This design was run with a modified .lib file in place of the original IHP SG13G2 PDK's. Gate delays, capacitances and power were changed (see the excerpt below), so these are not the results of the original IHP SG13G2. The PDK's .lef, .gds and wire RC files are unchanged.

<file path="config.mk">
export PLATFORM = ihp-sg13g2
export DESIGN_NAME = fir_sample_delay_line
export DESIGN_NICKNAME = d
export VERILOG_FILES = /design/src/rtl/fir_sample_delay_line.sv
export SDC_FILE = /design/constraint.sdc
export NUM_CORES = 1
export LEC_CHECK = 0
export BUFFER_PORTS_ARGS = -buffer_cell sg13g2_buf_2
export CORE_MARGIN = 20
export CORE_UTILIZATION = 60
export CTS_BUF_LIST = sg13g2_buf_4 sg13g2_buf_8 sg13g2_buf_16
export CTS_CLUSTER_SIZE = 8
export DETAILED_ROUTE_END_ITERATION = 10
export LIB_FILES = /design/modified/sg13g2_stdcell_typ_1p20V_25C.lib
export PLACE_DENSITY = 0.79
export SLEW_MARGIN = 20
export SYNTH_ARGS = -nofsm -noshare
export SYNTH_HDL_FRONTEND = slang
export SYNTH_SLANG_ARGS = --single-unit
</file>
<file path="constraint.sdc">
create_clock -name clk -period 4.8 [get_ports clk]
set_input_delay 0.96 -clock clk [delete_from_list [all_inputs] [get_ports clk]]
set_output_delay 0.96 -clock clk [all_outputs]
set_load 0.03 [all_outputs]
</file>
<file path="src/rtl/fir_sample_delay_line.sv">
// -----------------------------------------------------------------------------
// fir_sample_delay_line
//
// Circular sample history for a time-multiplexed TAPS-tap FIR MAC stage.
// Input samples arrive on a low-rate strobe and are held in a one-deep pending
// register. They enter the history only at a frame boundary, so each
// TAPS-cycle frame sees a coherent window. Every clock in RUN the block
// presents one delayed sample x[n-k] together with its tap index k, so the MAC
// can pair it with coefficient h[k].
//
// After reset the block spends exactly TAPS cycles in CLEAR, zeroing the
// history one entry per cycle. It then enters RUN and stays there until the
// next reset.
//
// Ports:
//   clk        system clock, rising edge
//   reset      asynchronous, active-high reset
//   din        new input sample (two's complement, WIDTH bits)
//   din_valid  one-cycle strobe qualifying din
//   x_out      delayed sample x[n-tap_out] (registered)
//   tap_out    tap index k matching x_out (registered)
//   x_valid    x_out/tap_out are valid (registered)
//   frame_end  high with the last tap of a frame (registered)
//   ready      high while in RUN (registered)
//   overrun    sticky: a pending sample was overwritten before commit
// -----------------------------------------------------------------------------
module fir_sample_delay_line #(
    parameter int TAPS      = 64,
    parameter int ADDR_BITS = 6,
    parameter int WIDTH     = 16
) (
    input  logic                 clk,
    input  logic                 reset,
    input  logic [WIDTH-1:0]     din,
    input  logic                 din_valid,
    output logic [WIDTH-1:0]     x_out,
    output logic [ADDR_BITS-1:0] tap_out,
    output logic                 x_valid,
    output logic                 frame_end,
    output logic                 ready,
    output logic                 overrun
);

    typedef enum logic [0:0] {
        ST_CLEAR = 1'b0,
        ST_RUN   = 1'b1
    } state_t;

    // Pointer arithmetic relies on the natural ADDR_BITS wrap, so TAPS must
    // equal 2**ADDR_BITS.
    localparam logic [ADDR_BITS-1:0] LAST_TAP = ADDR_BITS'(TAPS - 1);
    localparam logic [ADDR_BITS-1:0] ONE_ADDR = ADDR_BITS'(1);
    localparam logic [ADDR_BITS-1:0] ZERO_ADDR = ADDR_BITS'(0);
    localparam logic [WIDTH-1:0]     ZERO_SAMPLE = WIDTH'(0);

    state_t                 state_r;
    logic [ADDR_BITS-1:0]   k_r;
    logic [ADDR_BITS-1:0]   base_r;
    logic [WIDTH-1:0]       pend_r;
    logic                   pend_valid_r;
    logic [WIDTH-1:0]       mem_r [TAPS];

    logic [WIDTH-1:0]       x_out_r;
    logic [ADDR_BITS-1:0]   tap_out_r;
    logic                   x_valid_r;
    logic                   frame_end_r;
    logic                   ready_r;
    logic                   overrun_r;

    logic                   last_tap_s;
    logic                   commit_s;
    logic                   wr_en_s;
    logic [ADDR_BITS-1:0]   rd_addr_s;
    logic [ADDR_BITS-1:0]   wr_addr_s;
    logic [WIDTH-1:0]       wr_data_s;

    // Read/write address and commit decode for the current cycle.
    always_comb begin
        last_tap_s = (k_r == LAST_TAP);
        commit_s   = (state_r == ST_RUN) && last_tap_s && pend_valid_r;
        rd_addr_s  = base_r + k_r;
        wr_en_s    = 1'b0;
        wr_addr_s  = ZERO_ADDR;
        wr_data_s  = ZERO_SAMPLE;
        case (state_r)
            ST_CLEAR: begin
                // Sweep the whole array with zeros, one entry per cycle.
                wr_en_s   = 1'b1;
                wr_addr_s = k_r;
                wr_data_s = ZERO_SAMPLE;
            end
            ST_RUN: begin
                // On the commit cycle the write address (base-1) equals the
                // read address (base+TAPS-1). The registered read therefore
                // still returns the oldest sample for the closing frame.
                wr_en_s   = commit_s;
                wr_addr_s = base_r - ONE_ADDR;
                wr_data_s = pend_r;
            end
            default: begin
                wr_en_s   = 1'b0;
                wr_addr_s = ZERO_ADDR;
                wr_data_s = ZERO_SAMPLE;
            end
        endcase
    end

    // History storage; cleared by the CLEAR sweep rather than by reset.
    always_ff @(posedge clk) begin
        if (wr_en_s) begin
            mem_r[wr_addr_s] <= wr_data_s;
        end
    end

    // Control FSM, pointers, pending-sample capture and registered outputs.
    always_ff @(posedge clk or posedge reset) begin
        if (reset) begin
            state_r      <= ST_CLEAR;
            k_r          <= ZERO_ADDR;
            base_r       <= ZERO_ADDR;
            pend_r       <= ZERO_SAMPLE;
            pend_valid_r <= 1'b0;
            x_out_r      <= ZERO_SAMPLE;
            tap_out_r    <= ZERO_ADDR;
            x_valid_r    <= 1'b0;
            frame_end_r  <= 1'b0;
            ready_r      <= 1'b0;
            overrun_r    <= 1'b0;
        end else begin
            // k wraps naturally from TAPS-1 to 0 in both states.
            k_r <= k_r + ONE_ADDR;
            case (state_r)
                ST_CLEAR: begin
                    x_valid_r   <= 1'b0;
                    frame_end_r <= 1'b0;
                    if (last_tap_s) begin
                        state_r <= ST_RUN;
                        ready_r <= 1'b1;
                    end else begin
                        state_r <= ST_CLEAR;
                        ready_r <= 1'b0;
                    end
                end
                ST_RUN: begin
                    x_out_r     <= mem_r[rd_addr_s];
                    tap_out_r   <= k_r;
                    x_valid_r   <= 1'b1;
                    frame_end_r <= last_tap_s;
                    ready_r     <= 1'b1;
                    // Newest sample always sits at base, so moving base down
                    // by one shifts every older sample one tap further out.
                    if (commit_s) begin
                        base_r <= base_r - ONE_ADDR;
                    end else begin
                        base_r <= base_r;
                    end
                end
                default: begin
                    state_r     <= ST_CLEAR;
                    k_r         <= ZERO_ADDR;
                    x_valid_r   <= 1'b0;
                    frame_end_r <= 1'b0;
                    ready_r     <= 1'b0;
                end
            endcase

            // A strobe in the commit cycle refills pend as the old value is
            // committed, so it is not an overrun.
            if (din_valid) begin
                pend_r       <= din;
                pend_valid_r <= 1'b1;
                if (pend_valid_r && !commit_s) begin
                    overrun_r <= 1'b1;
                end else begin
                    overrun_r <= overrun_r;
                end
            end else if (commit_s) begin
                pend_valid_r <= 1'b0;
            end else begin
                pend_valid_r <= pend_valid_r;
            end
        end
    end

    assign x_out     = x_out_r;
    assign tap_out   = tap_out_r;
    assign x_valid   = x_valid_r;
    assign frame_end = frame_end_r;
    assign ready     = ready_r;
    assign overrun   = overrun_r;

endmodule

</file>
<file path="ihp-sg13g2_excerpts/config.mk">
# Excerpt of ihp-sg13g2/config.mk
# The design's config.mk overrides what is set with ?=.
export DONT_USE_CELLS += \
sg13g2_lgcp_1 \
sg13g2_sighold \
sg13g2_slgcp_1 \
sg13g2_dfrbp_2
export IO_PLACER_V ?= Metal2
export IO_PLACER_H ?= Metal3
export MIN_ROUTING_LAYER    ?= Metal2
export MAX_ROUTING_LAYER    ?= Metal5
</file>
<file path="ihp-sg13g2_excerpts/tech.lef">
# Excerpt of ihp-sg13g2/lef/sg13g2_tech.lef
LAYER Metal1
  TYPE ROUTING ;
  DIRECTION HORIZONTAL ;
  PITCH 0.42 ;
  WIDTH 0.16 ;
END Metal1
LAYER Metal2
  TYPE ROUTING ;
  DIRECTION VERTICAL ;
  PITCH 0.48 ;
  WIDTH 0.20 ;
END Metal2
LAYER Metal3
  TYPE ROUTING ;
  DIRECTION HORIZONTAL ;
  PITCH 0.42 ;
  WIDTH 0.20 ;
END Metal3
LAYER Metal4
  TYPE ROUTING ;
  DIRECTION VERTICAL ;
  PITCH 0.48 ;
  WIDTH 0.20 ;
END Metal4
LAYER Metal5
  TYPE ROUTING ;
  DIRECTION HORIZONTAL ;
  PITCH 0.42 ;
  WIDTH 0.20 ;
END Metal5
# Excerpt of ihp-sg13g2/lef/sg13g2_stdcell.lef
SITE CoreSite
  CLASS CORE ;
  SIZE 0.48 BY 3.78 ;
END CoreSite
</file>
<file path="ihp-sg13g2_excerpts/setRC.tcl">
# Excerpt of ihp-sg13g2/setRC.tcl
# Resistance in kohm and capacitance in pF, per um of wire. Final timing uses extracted values instead.
set_layer_rc -layer Metal2 -resistance 2.53519E-03 -capacitance 1.69121E-04
set_layer_rc -layer Metal3 -resistance 1.54329E-03 -capacitance 1.82832E-04
set_layer_rc -layer Metal4 -resistance 6.31424E-04 -capacitance 1.66454E-04
set_layer_rc -layer Metal5 -resistance 6.84051E-04 -capacitance 8.57431E-05
set_wire_rc -signal -resistance 2.07259E-03 -capacitance 1.73072E-04
set_wire_rc -clock -resistance 2.48603E-03 -capacitance 1.44812E-04
</file>
<file path="ihp-sg13g2_excerpts/modified/cells.lib">
/* modified .lib: these are not the original PDK's values */
/* An excerpt, not the whole library; the values are the modified ones that the flow read. Cells:
   for some kinds of gate, the type with the most total area after synthesis (run 1). Some cells of
   the worst setup path after synthesis (run 1) are included. Some of that path's arcs have their
   delay table, with only the index points near the path's slews and loads. Of an arc's conditions,
   only those that set its delay on the path are kept. The other tables are samples, cut to their
   first index points. Other cells, attributes and tables are omitted. */
/* /design/modified/sg13g2_stdcell_typ_1p20V_25C.lib (modified) */
library (sg13g2_stdcell_typ_1p20V_25C) {
  delay_model : table_lookup;
  capacitive_load_unit (1,pf);
  leakage_power_unit : "1pW";
  time_unit : "1ns";
  voltage_unit : "1V";
  input_threshold_pct_fall : 50;
  input_threshold_pct_rise : 50;
  nom_voltage : 1.2;
  output_threshold_pct_fall : 50;
  output_threshold_pct_rise : 50;
  slew_lower_threshold_pct_fall : 20;
  slew_lower_threshold_pct_rise : 20;
  slew_upper_threshold_pct_fall : 80;
  slew_upper_threshold_pct_rise : 80;
  power_lut_template (POWER_7x7ds1) {
    variable_1 : input_transition_time;
    variable_2 : total_output_net_capacitance;
  }
  lu_table_template (TIMING_DELAY_7x7ds1) {
    variable_1 : input_net_transition;
    variable_2 : total_output_net_capacitance;
  }
  power_lut_template (passive_POWER_7x1ds1) {
    variable_1 : input_transition_time;
  }
  cell (sg13g2_a22oi_1) {
    area : 10.8486;
    cell_leakage_power : 149.974;
    pin (Y) {
      direction : "output";
      function : "!((A1*A2)+(B1*B2))";
      timing () {
        related_pin : "A1";
        timing_sense : negative_unate;
        timing_type : combinational;
        cell_rise (TIMING_DELAY_7x7ds1) {
          index_1 ("0.0186, 0.0966, 0.174");
          index_2 ("0.001, 0.0234");
          values ( \
            "0.0675941, 0.231937", \
            "0.102535, 0.27357", \
            "0.123313, 0.308224" \
          );
        }
      }
    }
    pin (A1) {
      direction : "input";
      capacitance : 0.0030105;
    }
    pin (A2) {
      direction : "input";
      capacitance : 0.00300282;
    }
    pin (B1) {
      direction : "input";
      capacitance : 0.00294673;
    }
    pin (B2) {
      direction : "input";
      capacitance : 0.00292493;
    }
  }
  cell (sg13g2_and2_1) {
    area : 9.072;
    cell_leakage_power : 166.508;
    pin (X) {
      direction : "output";
      function : "(A*B)";
      timing () {
        related_pin : "A";
        timing_sense : positive_unate;
        timing_type : combinational;
        cell_rise (TIMING_DELAY_7x7ds1) {
          index_1 ("0.0186, 0.0966, 0.174");
          index_2 ("0.001, 0.0234, 0.039");
          values ( \
            "0.112043, 0.228289, 0.302147", \
            "0.166443, 0.284334, 0.358064", \
            "0.202143, 0.32143, 0.395541" \
          );
        }
      }
    }
    pin (A) {
      direction : "input";
      capacitance : 0.0031782;
    }
    pin (B) {
      direction : "input";
      capacitance : 0.00317015;
    }
  }
  cell (sg13g2_buf_2) {
    area : 9.072;
    pin (X) {
      direction : "output";
      function : "A";
      timing () {
        related_pin : "A";
        timing_sense : positive_unate;
        timing_type : combinational;
        cell_rise (TIMING_DELAY_7x7ds1) {
          index_1 ("0.0186, 0.0966");
          index_2 ("0.001, 0.0468, 0.078, 0.1296");
          values ( \
            "0.0684033, 0.153966, 0.20736, 0.29514", \
            "0.11408, 0.200962, 0.254297, 0.342016" \
          );
        }
      }
    }
    pin (A) {
      direction : "input";
      capacitance : 0.00240972;
    }
  }
  cell (sg13g2_buf_8) {
    area : 23.5872;
    cell_leakage_power : 1032.11;
    pin (X) {
      direction : "output";
      function : "A";
      internal_power () {
        related_pin : "A";
        rise_power (POWER_7x7ds1) {
          index_1 ("0.0186, 0.0966, 0.174");
          index_2 ("0.001, 0.1872, 0.312");
          values ( \
            "0.0265723, 0.0296114, 0.0297651", \
            "0.0260489, 0.0281518, 0.0288789", \
            "0.026376, 0.0277116, 0.0278777" \
          );
        }
      }
    }
    pin (A) {
      direction : "input";
      capacitance : 0.00788052;
    }
  }
  cell (sg13g2_dfrbpq_1) {
    area : 48.9888;
    cell_leakage_power : 413.518;
    pin (Q) {
      direction : "output";
      function : "IQ";
      timing () {
        related_pin : "CLK";
        timing_sense : non_unate;
        timing_type : rising_edge;
        cell_rise (TIMING_DELAY_7x7ds1) {
          index_1 ("0.0186, 0.0966, 0.174");
          index_2 ("0.001, 0.0234");
          values ( \
            "0.211021, 0.299101", \
            "0.261742, 0.350598", \
            "0.296395, 0.385088" \
          );
        }
      }
    }
    pin (CLK) {
      direction : "input";
      capacitance : 0.0034621;
      internal_power () {
        rise_power (passive_POWER_7x1ds1) {
          index_1 ("0.0186, 0.0966, 0.174");
          values ( \
            "0.00839557, 0.00810198, 0.00812204" \
          );
        }
      }
    }
    pin (D) {
      direction : "input";
      capacitance : 0.00177452;
    }
    pin (RESET_B) {
      direction : "input";
      capacitance : 0.00635832;
    }
    ff (IQ,IQN) {
      clear : "RESET_B'";
      clocked_on : "CLK";
      next_state : "D";
    }
  }
  cell (sg13g2_inv_1) {
    area : 5.4432;
    cell_leakage_power : 80.0141;
    pin (Y) {
      direction : "output";
      function : "!(A)";
      timing () {
        related_pin : "A";
        timing_sense : negative_unate;
        timing_type : combinational;
        cell_rise (TIMING_DELAY_7x7ds1) {
          index_1 ("0.0186, 0.0966");
          index_2 ("0.001, 0.0234, 0.039");
          values ( \
            "0.0361939, 0.149419, 0.225521", \
            "0.0701068, 0.224187, 0.303322" \
          );
        }
      }
    }
    pin (A) {
      direction : "input";
      capacitance : 0.00243733;
    }
  }
  cell (sg13g2_mux2_1) {
    area : 18.144;
    pin (X) {
      direction : "output";
      function : "(!S*A0)+(S*A1)";
      timing () {
        related_pin : "A1";
        timing_sense : positive_unate;
        timing_type : combinational;
        cell_fall (TIMING_DELAY_7x7ds1) {
          index_1 ("0.0186, 0.0966, 0.174");
          index_2 ("0.001, 0.0234");
          values ( \
            "0.15519, 0.274829", \
            "0.20588, 0.327099", \
            "0.244318, 0.368938" \
          );
        }
      }
    }
    pin (A0) {
      direction : "input";
      capacitance : 0.00361472;
    }
    pin (A1) {
      direction : "input";
      capacitance : 0.00374999;
    }
    pin (S) {
      direction : "input";
      capacitance : 0.0065654;
    }
  }
  cell (sg13g2_mux4_1) {
    area : 38.1024;
    cell_leakage_power : 692.813;
    pin (X) {
      direction : "output";
      function : "(A0*(!S0*!S1))+(A1*(S0*!S1))+(A2*(!S0*S1))+(A3*(S0*S1))";
      timing () {
        related_pin : "S0";
        timing_sense : negative_unate;
        timing_type : combinational;
        when : "(A2 * !A3 * S1)";
        cell_fall (TIMING_DELAY_7x7ds1) {
          index_1 ("0.0966, 0.174, 0.3294, 0.6408");
          index_2 ("0.001, 0.0234");
          values ( \
            "0.375085, 0.50437", \
            "0.415496, 0.54464", \
            "0.474957, 0.603795", \
            "0.56379, 0.693058" \
          );
        }
      }
      internal_power () {
        related_pin : "S1";
        rise_power (POWER_7x7ds1) {
          index_1 ("0.0186, 0.0966");
          index_2 ("0.001, 0.0234, 0.039");
          values ( \
            "0.0050568, 0.00526026, 0.00529133", \
            "0.00525631, 0.00550274, 0.00551893" \
          );
        }
      }
    }
    pin (A0) {
      direction : "input";
      capacitance : 0.00361712;
    }
    pin (A1) {
      direction : "input";
      capacitance : 0.00358766;
    }
    pin (A2) {
      direction : "input";
      capacitance : 0.00361537;
    }
    pin (A3) {
      direction : "input";
      capacitance : 0.00369565;
    }
    pin (S0) {
      direction : "input";
      capacitance : 0.0107234;
    }
    pin (S1) {
      direction : "input";
      capacitance : 0.00652346;
    }
  }
  cell (sg13g2_nand2_1) {
    area : 7.2576;
    cell_leakage_power : 95.0574;
    pin (Y) {
      direction : "output";
      function : "!(A*B)";
      timing () {
        related_pin : "A";
        timing_sense : negative_unate;
        timing_type : combinational;
        cell_rise (TIMING_DELAY_7x7ds1) {
          index_1 ("0.0186, 0.0966, 0.174");
          index_2 ("0.001, 0.0234, 0.039");
          values ( \
            "0.0288519, 0.110313, 0.165222", \
            "0.0555061, 0.164482, 0.22135", \
            "0.0688077, 0.207401, 0.271061" \
          );
        }
      }
    }
    pin (A) {
      direction : "input";
      capacitance : 0.00253962;
    }
    pin (B) {
      direction : "input";
      capacitance : 0.00262075;
    }
  }
  cell (sg13g2_nor3_1) {
    area : 9.072;
    cell_leakage_power : 104.593;
    pin (Y) {
      direction : "output";
      function : "!(A+B+C)";
      timing () {
        related_pin : "C";
        timing_sense : negative_unate;
        timing_type : combinational;
        cell_rise (TIMING_DELAY_7x7ds1) {
          index_1 ("0.0186, 0.0966, 0.174");
          index_2 ("0.001, 0.0234");
          values ( \
            "0.087952, 0.409445", \
            "0.127885, 0.456512", \
            "0.154236, 0.505035" \
          );
        }
      }
    }
    pin (A) {
      direction : "input";
      capacitance : 0.00364329;
    }
    pin (B) {
      direction : "input";
      capacitance : 0.00365693;
    }
    pin (C) {
      direction : "input";
      capacitance : 0.0035075;
    }
  }
  cell (sg13g2_nor4_1) {
    area : 10.8864;
    pin (Y) {
      direction : "output";
      function : "!(A+B+C+D)";
      timing () {
        related_pin : "A";
        timing_sense : negative_unate;
        timing_type : combinational;
        cell_fall (TIMING_DELAY_7x7ds1) {
          index_1 ("0.0966, 0.174");
          index_2 ("0.001, 0.0234");
          values ( \
            "0.102349, 0.211298", \
            "0.136543, 0.27149" \
          );
        }
      }
    }
    pin (A) {
      direction : "input";
      capacitance : 0.00361397;
    }
    pin (B) {
      direction : "input";
      capacitance : 0.00363363;
    }
    pin (C) {
      direction : "input";
      capacitance : 0.00359652;
    }
    pin (D) {
      direction : "input";
      capacitance : 0.00342743;
    }
  }
  cell (sg13g2_o21ai_1) {
    area : 9.072;
    cell_leakage_power : 154.501;
    pin (Y) {
      direction : "output";
      function : "!((A1+A2)*B1)";
      timing () {
        related_pin : "A1";
        timing_sense : negative_unate;
        timing_type : combinational;
        cell_rise (TIMING_DELAY_7x7ds1) {
          index_1 ("0.0186, 0.0966");
          index_2 ("0.001, 0.0234");
          values ( \
            "0.070852, 0.237045", \
            "0.101069, 0.271394" \
          );
        }
      }
    }
    pin (A1) {
      direction : "input";
      capacitance : 0.00313554;
    }
    pin (A2) {
      direction : "input";
      capacitance : 0.00310676;
    }
    pin (B1) {
      direction : "input";
      capacitance : 0.00298496;
    }
  }
  cell (sg13g2_or2_1) {
    area : 9.072;
    cell_leakage_power : 176.938;
    pin (X) {
      direction : "output";
      function : "(A+B)";
      timing () {
        related_pin : "A";
        timing_sense : positive_unate;
        timing_type : combinational;
        cell_rise (TIMING_DELAY_7x7ds1) {
          index_1 ("0.0186, 0.0966");
          index_2 ("0.001, 0.0234, 0.039");
          values ( \
            "0.0941324, 0.204309, 0.276843", \
            "0.156196, 0.267247, 0.339868" \
          );
        }
      }
    }
    pin (A) {
      direction : "input";
      capacitance : 0.00274031;
    }
    pin (B) {
      direction : "input";
      capacitance : 0.0025498;
    }
  }
  cell (sg13g2_tiehi) {
    area : 7.2576;
    cell_leakage_power : 62.1307;
    pin (L_HI) {
      direction : "output";
      function : "1";
    }
  }
  cell (sg13g2_xnor2_1) {
    area : 14.5152;
    cell_leakage_power : 214.244;
    pin (Y) {
      direction : "output";
      function : "!(A^B)";
      timing () {
        related_pin : "A";
        timing_sense : positive_unate;
        timing_type : combinational;
        when : "B";
        cell_rise (TIMING_DELAY_7x7ds1) {
          index_1 ("0.0186, 0.0966");
          index_2 ("0.001, 0.0234");
          values ( \
            "0.107929, 0.208536", \
            "0.153787, 0.255852" \
          );
        }
      }
    }
    pin (A) {
      direction : "input";
      capacitance : 0.00511583;
    }
    pin (B) {
      direction : "input";
      capacitance : 0.00463036;
    }
  }
}
</file>
Results with the modified .lib:
# Cells and area after synthesis (run 1), for the excerpt's cell types
# synth_cells_by_type
cell_type	n	total_area_um2
dfrbpq_1	1079	52858.9
mux4_1	641	24423.6
mux2_1	1100	19958.4
buf_8	75	1769.0
buf_2	86	780.2
nor3_1	52	471.7
nand2_1	38	275.8
xnor2_1	18	261.3
and2_1	27	244.9
or2_1	24	217.7
nor4_1	16	174.2
o21ai_1	18	163.3
a22oi_1	6	65.1
inv_1	10	54.4
tiehi	1	7.3
types not in the excerpt (21)	413	4262.0
total	3604	105987.9

# Slew, load and delay along the worst setup path after synthesis (run 1)
# No wires, ideal clock.
# synth_launch
kind	flip-flop to flip-flop
launch_clk_at_ns	0.0000
# synth_arcs
cell_type	pins	edges	in_slew_ns	fanout	load_pF	cell_delay_ns	t_out_ns
dfrbpq_1	CLK to Q	rise to rise	0.0000	1	0.0160	0.2576	0.2576
buf_16	A to X	rise to rise	0.1006	9	0.0334	0.1237	0.3813
xnor2_1	A to Y	rise to rise	0.0318	1	0.0024	0.1222	0.5035
buf_2	A to X	rise to rise	0.0795	7	0.0194	0.1388	0.6422
buf_2	A to X	rise to rise	0.0641	7	0.0216	0.1338	0.7760
buf_2	A to X	rise to rise	0.0686	9	0.1150	0.3004	1.0764
mux4_1	S0 to X	rise to fall	0.2952	1	0.0036	0.4766	1.5530
mux4_1	A2 to X	fall to fall	0.0738	1	0.0037	0.3236	1.8766
mux2_1	A1 to X	fall to fall	0.0744	1	0.0034	0.2045	2.0811
nor3_1	C to Y	fall to rise	0.0602	1	0.0036	0.1466	2.2277
nor4_1	A to Y	rise to fall	0.1562	1	0.0018	0.1332	2.3609
# synth_path_end
t_arrival_ns	2.3609
required_time_ns	4.6098
setup_slack_ns	2.2489

Results with the modified .lib:
==> results of run 1 <==
registers in the layout, summed over array words and instances, names as in the netlist, 6 cells and up:
register / cells
k_r: 6
tap_out: 6
pend_r: 16
x_out: 16
mem_r: 1024
base_r: 6
power by group through the flow:
stage / clock [mW] / sequential (mW) / combinational, mW
finish: 7.16 / 9.25 / 0.141
global route: 7.49 / 9.24 / 0.161
CTS: 7.17 / 9.25 / 0.123
detailed placement: 0 / 9.34 / 0.123
global placement: 0 / 9.34 / 0.122
floorplan: 0 / 9.34 / 0.112
placed cells by master, fill, tap and decap left out, drive strengths merged, types with 8 or more instances in the layout:
master / count
mux2: 1110
dfrbpq: 1079
tiehi: 1024
buf: 844
mux4: 641
nor3: 54
nor2: 46
nand2: 40
and2: 27
or2: 24
xnor2: 18
o21ai: 18
nor4: 17
inv: 11
a21oi: 8
logic make-up (layout without fill, tap and decap cells):
kind of cell | after synthesis | in the layout | share of synthesized area [%]
AND/OR/NAND/NOR | 226 | 226 | 1.90
XOR/XNOR | 24 | 24 | 0.329
flip-flops | 1079 | 1079 | 49.9
multiplexers | 1751 | 1751 | 42.1
AO/OA/AOI/OAI | 37 | 37 | 0.363
buffers and inverters | 486 | 855 | 5.47
other | 1 | 1024 | 0.00685
worst paths after layout:
kind	end	cells past startpoint
max	x_out[6]$_DFFE_PP0P_	9
min	overrun$_DFFE_PP0P_	1
max reg2reg	x_out[6]$_DFFE_PP0P_	9
min reg2reg	overrun$_DFFE_PP0P_	1
max in group asynchronous	x_out[9]$_DFFE_PP0P_	4
min in group asynchronous	x_valid$_DFF_PP0_	2
Yosys cell counts (all sizes together):
cell type,instances
dfrbpq,1079
xnor2,18
nand2b,6
nand3,4
a221oi,2
a21oi,8
a22oi,6
mux4,641
nand2,40
inv,11
nor2b,6
o21ai,18
tiehi,1
or2,24
buf,475
nor2,46
nor4,17
and2,27
or4,1
a21o,3
nand4,1
xor2,6
mux2,1110
nor3,54
critical path, delay by kind of cell, from the launching register on:
family	cells	cell delay, ns
buf+inv	4	1.81
flops	1	0.31
mux	3	1.23
simple gates	2	0.76
final cells by class:
type                    instances  share of cell area, %
clock buffers                 192                   7.14
tie cells                    1024                   6.12
flip-flops and latches       1079                   43.5
repair buffers                652                   4.20
inverters                      11                 0.0538
multi-input cells            2038                   39.0
metrics by stage:
step                      total power [mW]  utilization [%]  setup slack [ns]  hold WS [ns]  instance area, µm²
after CTS                             16.5             69.6             0.506         0.404              121000
after detailed placement              9.47             64.6             0.569         0.371              113000
after global routing                  16.9             69.6             0.397         0.425              121000
final                                 16.6             69.6             0.460         0.414              121000
after global placement                9.46             64.6             0.606         0.372              113000
after floorplan                       9.46                -              1.35         0.414              113000
per-layer routing:
metal	track usage, %	wire length, µm	up-vias
Metal1	-	-	17145
Metal2	29.3	107000	16270
Metal3	19.7	90100	567
Metal4	0.0942	3510	48
Metal5	0.167	1020	-
==> impl_results.md, run 1 <==
- Sequential share of power: a little under three fifths
- Startpoint types: flop
- WP data arrival: around 4.6 ns
- Max-fanout violation count: 1
- Hold bufs inserted after CTS: 0
- Reg area: 52900 µm²
- Non-filler instance count after layout: ~5000
- Initial DRC Count: about 1900
- Worst path cell trace: buf_1 -> buf_1 -> buf_1 -> buf_1 -> mux4_1 -> mux4_1 -> mux2_1 -> nor3_1 -> nor4_1
- Fmax: approximately 230 MHz
- Final-report hold violation count: 0
- Nets: between 5000 and 6000
- Number of buffers added on ports: 44
- Crit-path max FO: 8
- Mapped Cells: 3604
- CTS H-tree lvls: 5
- YS warnings: 1
- Max-cap violations: 0
- Comb power frac: less than 1%
- Initial antenna violation count: 2
- Sum Neg Setup Slack: 0 ns
- Initial core utilization: 60.7%
- Normalized max-slew margin: roughly two thirds
- Clk slew on worst S/H paths: about 0.030 ns
- Layout cell share with drive strength beyond 1: around 7%
- CTS max path bufs: 4
- Final critical-path required period: ~4.3 ns
- Vias in the first global route: between 30000 and 40000
- Core Area: roughly 170000 µm²
- RSZ-0062 raised after global routing: no
- Post-synth cell types: 36
- CTS sink count: about 1100
- Setup Buffers After CTS: 0
- Critical Path RT: between 5 and 6 ns
- Least-Margin Pin Slew: 0.863 ns
- CP max stage cell: mux4_1
- Crit Path Class: flop to flop
- CTS tree: done
- Clock power frac: 43.3%
- Rows: 110
- Leading post-synthesis cells by cell area: dfrbpq_1 50%, mux4_1 23%, mux2_1 19%, buf_8 1.7%, buf_1 1.5%
- R2R setup slack: 0.46 ns
- Sequential fraction of the synthesis area: about half
- Dpl cells: 4804
- Area growth syn-to-layout: 14.6%
- Die Height: 460 µm
- First-pass GRT wire length: 296 mm
- Crit path top cell by count: buf_1
- Post-synth top area share: roughly 50%
- CP startpoint: base_r[0]$_DFFE_PP0P_
- Setup Skew: about 0.020 ns
- Worst hold path class: flop to flop
- Hold Startpoint: overrun$_DFFE_PP0P_
- Nature of the critical path endpoint: flop
- Period utilisation layout: about nine tenths
- Total wire length: 201 mm
- DRT Pass-1 Iters: 5
- Failing checks: max-fanout violations
- Die W: about 460 µm
- Fill cell total of the finished layout: approximately 6900
- Total grt overflow: 0
- CTS buffer count: approximately 180
- DR vias/cell: around 6.8
- Seq cells post-synth: around 1100
- Post-CTS Resized: 0
- Post-route DRC violation count: 0
- Routed length per instance: ~40 µm
- Number of routed nets with antenna violations: 0
- Maximum vdd ir drop: 4.09 mV
- Slew Viols, Final: 0
- Clock Latency Late Sink: about 0.52 ns
- R2r startpoint: base_r[0]$_DFFE_PP0P_
- Die ar.: 212000 µm²
- Sw Pwr: around 3.1 mW
- Area occupied by multi-input gates: about 47000 µm²
- Outcome: finished, violations left
- Switching Share: between 10% and 20%
- Leakage: between 4000 and 5000 nW
- Inserted Diodes: 0
- CTS root buffer: buf_16
- Final setup fails: 0
- Vias: about 34000
- Int Power: between 10 and 15 mW
- N_taps: 0
- I/O pin total: 45
- Post-Syn Area: 106000 µm²
- Tot GR Track Use: about an eighth
- Area leader, netlist: dfrbpq_1
- Avg Inst Size Synth: about 29 µm²
- GPL Wtd Cong: roughly 0.48
- Dpl hpwl: around 150 mm
- CP max stage delay: between 0.5 and 0.6 ns
- PwrDens: roughly 140 nW/µm²
- Largest net degree at the start of global routing: 17
Power figures use the tool's default switching activity.
==> run 2: changes to the inputs <==
--- a/config.mk
+++ b/config.mk
@@ -8,6 +8,7 @@
 export BUFFER_PORTS_ARGS = -buffer_cell sg13g2_buf_2
 export CORE_MARGIN = 20
-export CORE_UTILIZATION = 60
+export CORE_UTILIZATION = 57
 export CTS_BUF_LIST = sg13g2_buf_4 sg13g2_buf_8 sg13g2_buf_16
+export CTS_CLUSTER_DIAMETER = 80
 export CTS_CLUSTER_SIZE = 8
 export DETAILED_ROUTE_END_ITERATION = 10
==> constraint.sdc (replaced) <==
create_clock -name clk -period 3.9 [get_ports clk]
set_input_delay 0.195 -clock clk [delete_from_list [all_inputs] [get_ports clk]]
set_output_delay 0.195 -clock clk [all_outputs]
set_load 0.03 [all_outputs]
Results with the modified .lib:
==> impl_results.md, run 2 (same netlist as run 1, synthesis figures left out) <==
- Nets: 5094
- Commonest non-fill, non-tap cell in the layout: mux2_1
- Largest Register: mem_r
- CTS root buffer: buf_16
- PwrDens: 168 nW/µm²
- Number of routed nets with antenna violations: 0
- Dpl hpwl: roughly 150 mm
- Hold Startpoint: din_valid
- Layout cell share with drive strength beyond 1: 9.23%
- Period utilisation layout: 96.6%
- Metal2 Routed Length: 106 mm
- WP data arrival: ~4.1 ns
- First-pass GRT wire length: slightly below 300 mm
- Total wire length: between 200 and 250 mm
- Area growth syn-to-layout: 16.1%
- Total grt overflow: 0
- CTS tree: done
- Sum Neg Setup Slack: 0 ns
- Setup Skew: between 0.015 and 0.02 ns
- Die Height: 471 µm
- Largest net degree at the start of global routing: 17
- Leakage: 5360 nW
- Normalized max-slew margin: between 60 and 70%
- Routed wl Metal4: about 5.1 mm
- Nature of the critical path endpoint: flop
- RSZ-0062 raised after global routing: no
- GPL Wtd Cong: slightly below 0.5
- N_taps: 0
- Outcome: finished, violations left
- R2r startpoint: k_r[0]$_DFF_PP0_
- CTS max path bufs: 4
- Setup Buffers After CTS: 0
- Clk slew on worst S/H paths: ~0.03 ns
- Failing checks: max-fanout violations
- DRT Pass-1 Iters: 7
- Worst hold path class: primary input to flop
- Comb power frac: 0.9%
- Routed length per instance: about 39 µm
- Final-report hold violation count: 0
- Vias in the first global route: between 30000 and 40000
- Vias: between 30000 and 40000
- Number of buffers added on ports: 44
- Crit-path max FO: 8
- Fill cell total of the finished layout: ~7500
- Startpoint types: flop
- Sw Pwr: roughly 3.9 mW
- Fmax: 266 MHz
- Rows: about 110
- Max reg flops: just over 1000
- Max-cap violations: 0
- Die ar.: between 200000 and 250000 µm²
- Slew Viols, Final: 0
- CTS H-tree lvls: 5
- Crit Path Class: flop to flop
- Final setup fails: 0
- CP startpoint: k_r[0]$_DFF_PP0_
- Maximum vdd ir drop: 3.47 mV
- Clock power frac: 43.9%
- Final critical-path required period: roughly 3.8 ns
- Most frequent cells in the layout: 1100 x mux2_1, 1079 x dfrbpq_1, 1024 x tiehi, 641 x mux4_1, 485 x buf_1
- I/O pin total: 45
- Die W: between 400 and 500 µm
- Least-Margin Pin Slew: 0.952 ns
- Critical Path RT: roughly 4.2 ns
- Initial core utilization: between 50% and 60%
- Final Total Pwr: ~21 mW
- Post-route DRC violation count: 0
- Initial antenna violation count: 1
- Switching Share: around a fifth
- Tot GR Track Use: roughly 11%
- Clock Latency Late Sink: slightly above 0.5 ns
- CTS buffer count: approximately 190
- DR vias/cell: between 6 and 7
- CTS sink count: approximately 1100
- Metal3 Wirelength: approximately 90 mm
- Max-fanout violation count: 2
- Sequential share of power: between 50% and 60%
- Core Area: ~180000 µm²
- Int Power: ~17 mW
- Initial DRC Count: 1701
==> run 2: changes by cell type in the layout (fill, tap and decap cells not counted), sizes merged <==
cell,delta
dlygate4sd3,+16
antennanp,+6
buf,+76
inv,+2
==> run 2: power groups by stage <==
stage | clock, mW | combinational [mW] | sequential, mW
5_1_grt | 9.46 | 0.207 | 11.4
2_1_floorplan | 0 | 0.138 | 11.5
4_1_cts | 9.05 | 0.159 | 11.4
3_3_place_gp | 0 | 0.150 | 11.5
6_report | 9.05 | 0.182 | 11.4
3_5_place_dp | 0 | 0.151 | 11.5
==> run 2: worst max-delay path, cell delays in order (launching register included) <==
cell,delay [ns]
dfrbpq_1,0.39
nand4_1,0.28
nor3_2,0.33
and2_1,0.29
a22oi_1,0.15
buf_1,0.23
nor2_2,0.52
nand2_1,0.76
buf_2,0.36
mux2_1,0.28
==> run 2: final cells by class <==
class / count / area [µm²] / share of cell area (%)
Sequential cell: 1079 / 52900 / 43.0
Multi-Input combinational cell: 2038 / 47300 / 38.5
Clock buffer: 201 / 8960 / 7.28
Tie cell: 1024 / 7430 / 6.04
Timing Repair Buffer: 735 / 6340 / 5.16
Inverter: 11 / 65.3 / 0.0531
Antenna cell: 6 / 32.7 / 0.0265
Clock inverter: 2 / 29.0 / 0.0236
==> run 2: routing by layer <==
| metal | vias to the layer above | part of all wire, % | global-route usage (%) |
|---|---|---|---|
| Metal5 | - | 0.31 | 0.102 |
| Metal4 | 19 | 2.5 | 0.383 |
| Metal3 | 581 | 44 | 18.4 |
| Metal2 | 16110 | 53 | 27.6 |
| Metal1 | 17325 | - | - |
==> run 2: final timing paths <==
check	endpoint	slack, ns	depth (start not counted)
max in group asynchronous	pend_r[11]$_DFFE_PP0P_	2.72	4
min in group asynchronous	tap_out[4]$_DFFE_PP0P_	0.46	2
worst min register to register	overrun$_DFFE_PP0P_	0.39	1
worst max register to register	mem_r[53][15]$_DFFE_PP_	0.13	9
worst min-delay path	pend_r[11]$_DFFE_PP0P_	0.14	2
worst max-delay path	mem_r[53][15]$_DFFE_PP_	0.13	9
==> run 2: per-stage QoR <==
step           area (µm²)  util [%]  hold WS [ns]  setup WS (ns)  std cells
6_report           123000      66.8         0.136          0.134       5096
5_1_grt            123000      66.8        0.0629        0.00141       5090
4_1_cts            123000      66.8        0.0355          0.207       5090
3_5_place_dp       114000      61.8         0.382          0.193       4871
3_3_place_gp       114000      61.8         0.372          0.281       4871
2_1_floorplan      113000         -         0.394           1.22       4627
==> run 2: what timing repair did <==
action / in CTS / in global routing
hold buffers: 16 / 0
gates resized for setup: 0 / 3
endpoints found under the hold margin: 16 / 0
endpoints found under the setup margin: 0 / 6
==> run 3: changes to the inputs <==
clock period = 3.1 ns   (was 3.9 ns; I/O delays follow)
Results with the modified .lib:
==> impl_results.md, run 3 (same netlist as run 1, synthesis figures left out) <==
- Period utilisation layout: between 90% and 100%
- Post-route DRC violation count: 0
- Crit-path max FO: 7
- Cells on worst reg2reg path: 9
- CTS buffer count: approximately 190
- Area growth syn-to-layout: 19.5%
- N_taps: 0
- Leakage: roughly 5300 nW
- Commonest non-fill, non-tap cell in the layout: mux2_1
- Die Height: around 470 µm
- Clock power frac: 43.7%
- Final setup fails: 0
- PwrDens: slightly above 200 nW/µm²
- GPL Wtd Cong: 0.499
- Largest Register: mem_r
- Total grt overflow: 0
- Total wire length: between 200 and 250 mm
- Worst path cell trace: or4_1 -> and2_1 -> nor2_1 -> nand3_1 -> a21oi_1 -> buf_1 -> nand2_1 -> buf_1 -> mux2_1
- Layout cell share with drive strength beyond 1: between 10% and 20%
- Rows: 113
- CP startpoint: base_r[2]$_DFFE_PP0P_
- Die W: roughly 470 µm
- First-pass GRT wire length: between 300 and 400 mm
- Nature of the critical path endpoint: flop
- CTS max path bufs: 4
- CTS tree: done
- Setup Skew: approximately 0.027 ns
- Crit Path Class: flop to flop
- Fill cell total of the finished layout: ~7300
- Maximum vdd ir drop: around 5.9 mV
- Final Total Pwr: 25.8 mW
- Most frequent cells in the layout: 1083 x mux2_1, 1076 x dfrbpq_1, 1024 x tiehi, 641 x mux4_1, 372 x buf_1
- Critical Path RT: between 3 and 4 ns
- Crit path top cell by count: buf_1
- Post-route cell area: roughly 130000 µm²
- R2r startpoint: base_r[2]$_DFFE_PP0P_
- Vias: roughly 35000
- CTS root buffer: buf_16
- Hold Startpoint: din_valid
- Sequential share of power: 55.4%
- Worst path top cell family by delay: simple AND/OR/NAND/NOR gates
- Number of buffers added on ports: 44
- Switching Share: roughly a fifth
- Sw Pwr: approximately 4.9 mW
- Int Power: ~21 mW
- CTS sink count: approximately 1100
- Startpoint types: flop
- Failing checks: max-fanout violations
- Crit. path cell count: 9
- Final critical-path required period: about 3.0 ns
- Normalized max-slew margin: ~73%
- Worst hold path class: primary input to flop
- Number of routed nets with antenna violations: 0
- WP data arrival: 3.34 ns
- Comb power frac: less than 1%
- Sum Neg Setup Slack: 0 ns
- Least-Margin Pin Slew: about 0.68 ns
- Clk slew on worst S/H paths: approximately 0.030 ns
- Max-cap violations: 0
- DRT Pass-1 Iters: 5
- CP max stage delay: between 0.4 and 0.5 ns
- Final Util: 68.8%
- Final-report hold violation count: 0
- Dpl hpwl: 154 mm
- Fmax: roughly 330 MHz
- Max reg flops: slightly above 1000
- Largest net degree at the start of global routing: 17
- Initial antenna violation count: 1
- Core Area: 184000 µm²
- Worst hold stages: 2
- Inserted Diodes: 0
- I/O pin total: between 40 and 50
- Initial DRC Count: approximately 1700
- Non-filler instance count after layout: approximately 5200
- Max-fanout violation count: 1
- Routed length per instance: about 39 µm
- CTS H-tree lvls: 5
- Dpl cells: about 5000
- Die ar.: between 200000 and 250000 µm²
- Slew Viols, Final: 0
- Clock Latency Late Sink: ~0.52 ns
- Nets: roughly 5200
- WP buf/inv: 2
- Initial core utilization: between 50 and 60%
- Vias in the first global route: roughly 37000
- Outcome: finished, violations left
- CP max stage cell: or4_1
- DR vias/cell: approximately 6.6
- Tot GR Track Use: about an eighth
- Cell area after placement: 117000 µm²
run 3: cell types whose count changed in the layout (fill, tap and decap cells not counted), moves of 6 or more:
cell and delta:
antennanp -6, buf_1 -113, buf_16 +6, buf_2 +70, buf_4 +84, buf_8 +89, mux2_1 -17, mux2_2 +17
nor3_1 -20, nor3_2 +20
run 3: final timing paths:
| path | slack [ns] | end |
|---|---|---|
| min in group asynchronous | 0.41 | base_r[3]$_DFFE_PP0P_ |
| max in group asynchronous | 2.11 | pend_r[10]$_DFFE_PP0P_ |
| min reg2reg | 0.39 | overrun$_DFFE_PP0P_ |
| min | 0.17 | pend_r[8]$_DFFE_PP0P_ |
| max reg2reg | 0.1 | mem_r[44][14]$_DFFE_PP_ |
| max | 0.1 | mem_r[44][14]$_DFFE_PP_ |
run 3: per-layer routing:
layer / part of all wire, % / wire, µm / vias to the layer above / track usage (%)
Metal5: 0.14 / 283 / - / 0.0228
Metal4: 2.5 / 5150 / 27 / 0.303
Metal3: 45 / 92000 / 610 / 19.2
Metal2: 53 / 109000 / 16420 / 28.5
Metal1: - / - / 17656 / -
run 3: repair_timing:
action                                  4_1_cts  5_1_grt
resized for setup                            42      142
setup buffers                                 3       12
hold buffers                                 16        0
hold endpoints to repair                     16        0
gates cloned                                  0        0
endpoints found under the setup margin       20      702
pin swaps                                     2       14
run 3: power groups by stage:
stage / Clock [mW] / Combinational (mW) / Sequential [mW]
after floorplan: 0 / 0.173 / 14.5
final: 11.3 / 0.230 / 14.3
after detailed placement: 0 / 0.189 / 14.5
after CTS: 11.3 / 0.198 / 14.3
after global placement: 0 / 0.188 / 14.5
after global routing: 11.8 / 0.262 / 14.3
run 3: stage by stage:
stage	hold WS [ns]	worst slack [ns]
after floorplan	0.354	0.458
after global placement	0.373	-0.184
after detailed placement	0.376	-0.178
after CTS	0.106	0.00109
after global routing	0.144	-0.0239
final	0.171	0.0992
run 3: cell type report:
| type | instances | area, µm² | share of cell area (%) |
|---|---|---|---|
| inverters | 11 | 65.3 | 0.0516 |
| tie cells | 1024 | 7430 | 5.87 |
| multi-input cells | 2038 | 47600 | 37.6 |
| flip-flops and latches | 1079 | 52900 | 41.7 |
| repair buffers | 873 | 9840 | 7.77 |
| clock buffers | 199 | 8870 | 7.00 |
